`config.mk`:
```
export PLATFORM = ihp-sg13g2
export DESIGN_NAME = compare_iter_flat
export DESIGN_NICKNAME = d
export VERILOG_FILES = /design/src/rtl/compare_iter_if.sv /design/src/rtl/compare_iter.sv /design/src/flat_wrapper.sv
export SDC_FILE = /design/constraint.sdc
export NUM_CORES = 1
export LEC_CHECK = 0
export ABC_AREA = 1
export BUFFER_PORTS_ARGS = -buffer_cell sg13g2_buf_2
export CAP_MARGIN = 10
export CORE_UTILIZATION = 55
export DETAILED_ROUTE_END_ITERATION = 12
export PLACE_DENSITY = 0.88
export SYNTH_ARGS = -nofsm -noshare
export SYNTH_HDL_FRONTEND = slang
export SYNTH_SLANG_ARGS = --single-unit
```
`constraint.sdc`:
```
create_clock -name clk -period 1.5 [get_ports clk]
set_input_delay 0.3 -clock clk [delete_from_list [all_inputs] [get_ports clk]]
set_output_delay 0.3 -clock clk [all_outputs]
set_load 0.1 [all_outputs]
```
`src/rtl/compare_iter_if.sv`:
```
`default_nettype none
// ============================================================================
// Package      : types
// Interface    : compare_iter_if
// Description  : Shared compare-operation encoding plus the valid/ready bus
//                bundle for compare_iter.
//                master : requester side (drives request, consumes result)
//                slave  : compare_iter side
// Signals      : in_valid/in_ready      request handshake
//                operand_a/operand_b    WIDTH-bit operands
//                cmp_op                 compare operation (cmp_op_t)
//                out_valid/out_ready    result handshake
//                result                 1-bit comparison outcome
// Revision     : 1.0 - initial release
// ============================================================================
package types;
  // Encodings 6 and 7 are unused; compare_iter reports result=0 for them.
  typedef enum logic [2:0] {
    CMP_EQ  = 3'd0,
    CMP_NE  = 3'd1,
    CMP_LT  = 3'd2,
    CMP_GE  = 3'd3,
    CMP_LTU = 3'd4,
    CMP_GEU = 3'd5
  } cmp_op_t;
endpackage

interface compare_iter_if #(
  parameter int WIDTH = 32
) ();
  logic               in_valid;
  logic               in_ready;
  logic [WIDTH-1:0]   operand_a;
  logic [WIDTH-1:0]   operand_b;
  types::cmp_op_t     cmp_op;
  logic               out_valid;
  logic               out_ready;
  logic               result;

  modport master (
    output in_valid, operand_a, operand_b, cmp_op, out_ready,
    input  in_ready, out_valid, result
  );

  modport slave (
    input  in_valid, operand_a, operand_b, cmp_op, out_ready,
    output in_ready, out_valid, result
  );
endinterface
`default_nettype wire

```
`src/rtl/compare_iter.sv`:
```
`default_nettype none
// ============================================================================
// Module       : compare_iter
// Description  : Iterative RISC-V branch comparator. Evaluates EQ/NE/LT/GE/
//                LTU/GEU on WIDTH-bit operands CHUNK bits per cycle, MSB
//                chunk first, with valid/ready handshakes on both sides.
// Parameters   : WIDTH  operand width (default 32)
//                CHUNK  bits compared per cycle (default 8); WIDTH % CHUNK
//                       must be 0 and CHUNK <= WIDTH
// Ports        : clk    clock, all state updates on posedge
//                rst    synchronous active-high reset
//                bus    compare_iter_if.slave (request + result handshakes)
// Build option : CMP_EARLY_EXIT_EN - when defined, leave RUN on the first
//                differing chunk instead of always running N steps.
// Revision     : 1.0 - initial release
// ============================================================================
module compare_iter #(
  parameter int WIDTH = 32,
  parameter int CHUNK = 8
) (
  input  logic           clk,
  input  logic           rst,
  compare_iter_if.slave  bus
);
  import types::*;

  localparam int N  = WIDTH / CHUNK;
  localparam int CW = (N > 1) ? $clog2(N) : 1;
  localparam logic [CW-1:0] LAST = CW'(N - 1);

  localparam logic [1:0] IDLE = 2'd0;
  localparam logic [1:0] RUN  = 2'd1;
  localparam logic [1:0] DONE = 2'd2;

  generate
    if ((CHUNK < 1) || (CHUNK > WIDTH) || ((WIDTH % CHUNK) != 0)) begin : g_bad_params
      $error("compare_iter: CHUNK must divide WIDTH and not exceed it");
    end
  endgenerate

  logic [1:0]       state;
  logic [WIDTH-1:0] a_sh;
  logic [WIDTH-1:0] b_sh;
  cmp_op_t          op_q;
  logic [CW-1:0]    cnt;
  logic             decided;
  logic             lt;

  // Inverting the sign bit maps two's-complement order onto unsigned order,
  // so a single unsigned chunk comparator serves every op.
  logic             is_signed;
  logic [WIDTH-1:0] sign_flip;
  assign is_signed = (bus.cmp_op == CMP_LT) || (bus.cmp_op == CMP_GE);
  assign sign_flip = WIDTH'(is_signed) << (WIDTH - 1);

  // Operands are shifted left each step, so the chunk under test is always
  // the top CHUNK bits; this equals chunk k of the latched operands.
  logic [CHUNK-1:0] chunk_a;
  logic [CHUNK-1:0] chunk_b;
  logic             first_diff;
  assign chunk_a    = a_sh[WIDTH-1 -: CHUNK];
  assign chunk_b    = b_sh[WIDTH-1 -: CHUNK];
  assign first_diff = !decided && (chunk_a != chunk_b);

  always_ff @(posedge clk) begin
    if (rst) begin
      state   <= IDLE;
      a_sh    <= '0;
      b_sh    <= '0;
      op_q    <= CMP_EQ;
      cnt     <= '0;
      decided <= 1'b0;
      lt      <= 1'b0;
    end else begin
      case (state)
        IDLE: begin
          if (bus.in_valid) begin
            a_sh    <= bus.operand_a ^ sign_flip;
            b_sh    <= bus.operand_b ^ sign_flip;
            op_q    <= bus.cmp_op;
            cnt     <= '0;
            decided <= 1'b0;
            lt      <= 1'b0;
            state   <= RUN;
          end
        end
        RUN: begin
          if (first_diff) begin
            decided <= 1'b1;
            lt      <= (chunk_a < chunk_b);
          end
          a_sh <= a_sh << CHUNK;
          b_sh <= b_sh << CHUNK;
`ifdef CMP_EARLY_EXIT_EN
          if (first_diff || (cnt == LAST)) begin
            state <= DONE;
          end else begin
            cnt <= cnt + 1'b1;
          end
`else
          if (cnt == LAST) begin
            state <= DONE;
          end else begin
            cnt <= cnt + 1'b1;
          end
`endif
        end
        DONE: begin
          if (bus.out_ready) begin
            state <= IDLE;
          end
        end
        default: state <= IDLE;
      endcase
    end
  end

  logic res;
  always_comb begin
    res = 1'b0;
    if (state == DONE) begin
      case (op_q)
        CMP_EQ:  res = !decided;
        CMP_NE:  res = decided;
        CMP_LT:  res = lt;
        CMP_LTU: res = lt;
        CMP_GE:  res = !lt;
        CMP_GEU: res = !lt;
        default: res = 1'b0;
      endcase
    end
  end

  assign bus.in_ready  = (state == IDLE);
  assign bus.out_valid = (state == DONE);
  assign bus.result    = res;

endmodule
`default_nettype wire

```
`src/flat_wrapper.sv`:
```
// flat-port wrapper written by rule: the top's interface ports become plain ports
module compare_iter_flat import types::*;
#(
  parameter int WIDTH = 32,
  parameter int CHUNK = 8
)
  (clk, rst, bus_in_valid, bus_operand_a, bus_operand_b, bus_cmp_op, bus_out_ready, bus_in_ready, bus_out_valid, bus_result);
  compare_iter_if #(.WIDTH(WIDTH)) bus_i ();
  input  logic clk;
  input  logic rst;
  input wire logic [$bits(bus_i.in_valid)-1:0] bus_in_valid;
  input wire logic [$bits(bus_i.operand_a)-1:0] bus_operand_a;
  input wire logic [$bits(bus_i.operand_b)-1:0] bus_operand_b;
  input wire logic [$bits(bus_i.cmp_op)-1:0] bus_cmp_op;
  input wire logic [$bits(bus_i.out_ready)-1:0] bus_out_ready;
  output wire logic [$bits(bus_i.in_ready)-1:0] bus_in_ready;
  output wire logic [$bits(bus_i.out_valid)-1:0] bus_out_valid;
  output wire logic [$bits(bus_i.result)-1:0] bus_result;
  assign bus_i.in_valid = bus_in_valid;
  assign bus_i.operand_a = bus_operand_a;
  assign bus_i.operand_b = bus_operand_b;
  assign bus_i.cmp_op = bus_cmp_op;
  assign bus_i.out_ready = bus_out_ready;
  assign bus_in_ready = bus_i.in_ready;
  assign bus_out_valid = bus_i.out_valid;
  assign bus_result = bus_i.result;
  compare_iter #(.WIDTH(WIDTH), .CHUNK(CHUNK)) u_core (.clk(clk), .rst(rst), .bus(bus_i));
endmodule
```
==> results.cfg, run 1 <==
[sta]
clock_skew_after_layout_ns = 0.00327
setup_viol = 0
finalCritPeriodShare = 0.902
unrepaired_setup_endpoints_after_global_routing = no
worstMarginPinSlew_ns = 0.215
hold_violations = 0
setup_ws_ns = 0.147
layout_min_cycle_time_ns = 1.35
slew_headroom = 0.914
timing.final.max_slew_violations = 0
fmaxAchievable_mhz = 739
fanout_violations = 1
setup_total_negative_slack_ns = 0

[clock_network]
cts.path.max_buffers = 2
ctsHoldBuffers = 0
cts_tree = built
insertion_delay_ns = 0.33
htree_num_levels = 4
worst_setup_hold_path_clk_slew_ns = 0.03
clock-sinks = 73
total_cts_buffers = 17
cts-root-buf = buf_4
post_cts_sizing_count = 0
cts_post_setup_buffers_inserted = 0

[yosys]
yosys-top-cells-area = dfrbpq_1, a21oi_1, nor2b_1
syn_area_per_cell_um2 = 15.6
netlist.area_leader.share = 0.528
synth_largest_area_cell = dfrbpq_1
unique_masters_post_synth = 24
synth.cell_area_mm2 = 0.00677
seq_area_frac_synth = 0.528
netlist_instances = 434
ys.warnings.count = 1
yosys_most_used_dff = dfrbpq_1
post_synthesis_sequential_element_count = 73

[placed_design]
post-dp-hpwl_mm = 11.2
placed_area_mm2 = 0.00808
dpl_worst_slack_ns = 0.231
place_congestion = 0.503
count_of_buffers_from_port_buffering = 73

[global_route]
first_global_vias = 3604
grt_first_pass_wirelength_mm = 23.8
antenna_found_initial = 0
grt_overflow = 0
grt_max_degree = 17
grt_usage = 0.0992

[layout]
finalInstanceArea_mm2 = 0.00851
antennaDiodeCount = 0
drive_gt1_frac = 0.167
nNetsFinal = 690
flow.area_growth_from_synthesis_pct = 25.6

[die]
die_height_um = 146
placementRows = 28
well_tap_count = 0
chip_width_um = 146
dieArea_mm2 = 0.0213
io_pins = 74
core-area_mm2 = 0.0117
start_util = 0.580

[worst_setup_path]
critPathCaptureType = output port
cp-start-kind = register
crit_path_max_incr_delay_ns = 0.22
kind_of_cell_adding_the_most_delay_to_the_critical_path = flip-flops
crit_type = register to output port
crit_path_top_delay_cell = dfrbpq_1
crit_chain = xnor2_1 -> nand3_1 -> a21oi_2 -> buf_2
critPathBufInv = 1
worst_ep_required_time_ns = 1.20
cp_data_arrival_time_ns = 1.05
crit_fanout = 3

[power_and_ir_drop]
leakage_power_figure_nw = 250
irDropWorstVdd_mv = 12.1
p_per_area_mw_per_mm2 = 626

[routing]
post-route-drc-count = 0
total_number_of_vias = 3642
initialDrtViolationCount = 348
routed_wirelength_mm = 14.8
detail_route.first_pass.iterations = 5
viasPerCell = 5.84
ant_nets = 0
drt-wirelength-per-cell_um = 23.7

[outcome]
status = finished with violations
failed_checks = fanout limit

[flow_run]
max-cap-violations = 0

[min_path]
worst_hold_path_type = input pin to register
[cell families after synthesis]
kind of cell | synth area share
simple gates | 0.151
flops | 0.528
compound gates | 0.241
buf+inv | 0.0637
xor+xnor | 0.0150
other cells | 0.00107
[worst paths after layout]
check                         from         endpoint  slack (ns)  cells past startpoint
hold reg to reg      u_core.cnt[1]    u_core.cnt[1]        0.30                      2
setup reg to reg   u_core.state[0]  u_core.a_sh[12]        0.30                      7
hold / removal    bus_operand_b[4]   u_core.b_sh[4]        0.17                      3
setup / recovery    u_core.decided       bus_result        0.15                      4
[cell usage in the layout (no fill, tap or decap)]
cell	instances
a21o_1	1
a21oi_1	100
a21oi_2	2
a221oi_1	3
a22oi_1	17
buf_1	49
buf_2	76
buf_4	1
buf_8	17
dfrbpq_1	73
inv_1	28
inv_2	3
nand2_1	21
nand2_2	1
nand2b_1	5
nand3_1	3
nor2_1	33
nor2_2	4
nor2b_1	52
nor3_1	4
o21ai_1	51
tiehi	73
xnor2_1	5
xor2_1	2
[layer usage]
metal / GRT usage / share of wire / routed length (um) / up-vias
Metal4: 0.00563 / 0.065 / 967 / 4
Metal5: 0 / 0.00020 / 3 / -
Metal2: 0.285 / 0.58 / 8500 / 1637
Metal3: 0.127 / 0.36 / 5310 / 159
Metal1: - / - / - / 1842
[state kept, by name (all words and copies together), names as in the netlist]
register,cells
u_core.a_sh,32
u_core.b_sh,32
u_core.cnt,2
u_core.decided,1
u_core.lt,1
u_core.op_q,3
u_core.state,2
[power breakdown]
part	internal, W	switching (W)	total (W)
logic	0.000327	0.000558	0.000885
clock network	0.000817	0.000526	0.00134
registers	0.00297	0.000130	0.00310
[cell usage after synthesis (5+ instances only)]
cell type / count
a21oi_1: 101
a22oi_1: 17
buf_1: 16
buf_2: 13
dfrbpq_1: 73
inv_1: 21
nand2_1: 21
nand2b_1: 5
nor2_1: 34
nor2b_1: 52
o21ai_1: 51
xnor2_1: 5
[area by class of cell]
cell class              count  area [um2]
inverters                  24         136
fillers                   540        3180
flip-flops and latches     73        3580
multi-input cells         304        2770
clock buffers              17         392
clock inverters             7        38.1
repair buffers            126        1070
tie cells                  73         530
[worst min-delay path, delay by kind of cell]
kind / cells / cell delay (ns)
buffers and inverters: 1 / 0.06
AOI/OAI and AO/OA: 1 / 0.08
and+or+nand+nor: 1 / 0.04
[per-stage QoR]
stage / hold slack (ns) / std cells / utilization / power [W]
6_report: 0.174 / 624 / 0.728 / 0.00533
5_1_grt: 0.147 / 624 / 0.728 / 0.00555
4_1_cts: 0.160 / 624 / 0.728 / 0.00533
3_5_place_dp: 0.288 / 600 / 0.691 / 0.00396
3_3_place_gp: 0.276 / 599 / 0.691 / 0.00390
2_1_floorplan: 0.264 / 506 / - / 0.00370
No activity file was read; power rests on OpenSTA's default activity.
==> run 2, diff against run 1 <==
- clock period: 1.5 -> 1.59 ns (I/O delays scaled with it)
==> run 2 against run 1 <==
  * Cell count decreased by 0.16%
  * The flow still finishes with violations (fanout limit)
  * Utilization is 0.093 points lower
  * Sequential share of layout area is 0.054 points higher
  * Worst setup slack improved by 0.064 ns
  * Final area is 0.13% lower
  * Combinational power fell by 7.9%
  * Sequential power decreased by 6%
  * Clock power shrank 5%
  * Total power down 6.2%
  * Clock-buffer cell count did not move
  * Die area unchanged
==> results.cfg, run 2 (synthesis results as in run 1) <==
[placed_design]
place_congestion = 0.503
post-dp-hpwl_mm = 10.8
count_of_buffers_from_port_buffering = 73

[die]
chip_width_um = 146
placementRows = 28
io_pins = 74
start_util = 0.580
well_tap_count = 0
core-area_mm2 = 0.0117
dieArea_mm2 = 0.0213
die_height_um = 146

[clock_network]
total_cts_buffers = 17
cts-root-buf = buf_4
ctsHoldBuffers = 0
cts_post_setup_buffers_inserted = 0
htree_num_levels = 4
insertion_delay_ns = 0.33
worst_setup_hold_path_clk_slew_ns = 0.03
cts.path.max_buffers = 2
cts_tree = built
clock-sinks = 73
post_cts_sizing_count = 0

[routing]
drt-wirelength-per-cell_um = 22.1
ant_nets = 0
routed_wirelength_mm = 13.8
post-route-drc-count = 0
initialDrtViolationCount = 215
detail_route.first_pass.iterations = 4
total_number_of_vias = 3513
viasPerCell = 5.64

[layout]
filler_cell_count = 533
antennaDiodeCount = 0
drive_gt1_frac = 0.164
flow.area_growth_from_synthesis_pct = 25.4
area_occupied_by_multi_input_gates_mm2 = 0.00277
sequential_cell_area_mm2 = 0.00358
mostFrequentLayoutCells = a21oi_1, buf_2, dfrbpq_1, tiehi, nor2b_1
biggestRegsByFlops = u_core.a_sh: 32 flops, u_core.b_sh: 32 flops, u_core.op_q: 3 flops
final_common_cell = a21oi_1
nNetsFinal = 689

[global_route]
grt.busiest_layer = Metal2
grt_first_pass_wirelength_mm = 22.4
grt_max_degree = 17
antenna_found_initial = 0
gr-usage-metal3 = 0.125
global_route.usage.metal2 = 0.257
grt.metal4_usage = 0.00563
grt_overflow = 0
first_global_vias = 3646
grt_usage = 0.0925

[sta]
setup_viol = 0
layout_min_cycle_time_ns = 1.38
setup_total_negative_slack_ns = 0
timing.final.max_slew_violations = 0
finalCritPeriodShare = 0.867
fanout_violations = 1
unrepaired_setup_endpoints_after_global_routing = no
slew_headroom = 0.911
hold_violations = 0
worstMarginPinSlew_ns = 0.223
fmaxAchievable_mhz = 725
clock_skew_after_layout_ns = 0.00374

[power_and_ir_drop]
irDropWorstVdd_mv = 8.02
leakage_power_figure_nw = 249
switchingPower_w = 0.00112
pwr-share-seq = 0.584
p_per_area_mw_per_mm2 = 589
p_sw_frac = 0.224
design_power_total_w = 0.00500
p_comb_frac = 0.163
p_int_w = 0.00388
pwr-share-clk = 0.253

[worst_setup_path]
crit_fanout = 3
critPathCaptureType = output port
cp-start-kind = register
cp_data_arrival_time_ns = 1.06
worst_ep_required_time_ns = 1.27
crit_type = register to output port

[outcome]
failed_checks = fanout limit
status = finished with violations

[min_path]
worst_hold_path_type = input pin to register

[flow_run]
max-cap-violations = 0
==> run 2: changes by cell type in the layout (fill, tap and decap cells not counted) <==
cell / delta
buf_2: -2
buf_1: +1
==> run 2: power groups by stage <==
stage / clock, W / combinational (W) / sequential (W)
final: 0.00127 / 0.000815 / 0.00292
after global placement: 0 / 0.000751 / 0.00293
after global routing: 0.00136 / 0.000918 / 0.00294
after CTS: 0.00128 / 0.000804 / 0.00292
after floorplan: 0 / 0.000591 / 0.00290
after detailed placement: 0 / 0.000792 / 0.00294
==> run 2: worst max-delay path: stages, from the launching register on <==
cell and delay, ns:
dfrbpq_1 0.22, xnor2_1 0.11, nand3_1 0.10, a21oi_2 0.07
buf_2 0.22
==> run 2: worst paths after layout <==
path              startpoint              end  slack (ns)  depth (start not counted)
min reg2reg    u_core.cnt[1]    u_core.cnt[1]        0.31                          2
max           u_core.decided       bus_result        0.21                          4
min                      rst   u_core.a_sh[0]        0.13                          2
max reg2reg  u_core.state[0]  u_core.b_sh[18]        0.37                          8
==> run 2: layer usage <==
layer | routed length, um | vias up
Metal5 | 16 | -
Metal1 | - | 1833
Metal3 | 5150 | 102
Metal4 | 717 | 5
Metal2 | 7880 | 1573
==> run 2: cell type report <==
cell class	count	area share
Clock buffer	17	0.0461
Multi-Input combinational cell	304	0.326
Inverter	24	0.0160
Sequential cell	73	0.421
Tie cell	73	0.0623
Clock inverter	7	0.00448
Timing Repair Buffer	125	0.124
==> run 2: metrics by stage <==
stage,hold WS (ns),instance area (um2),std cells,worst slack [ns],util
2_1_floorplan,0.264,7310,506,0.190,-
3_3_place_gp,0.286,8070,599,0.325,0.691
3_5_place_dp,0.296,8070,599,0.250,0.691
4_1_cts,0.119,8500,623,0.193,0.727
5_1_grt,0.113,8500,623,0.127,0.727
6_report,0.130,8500,623,0.211,0.727
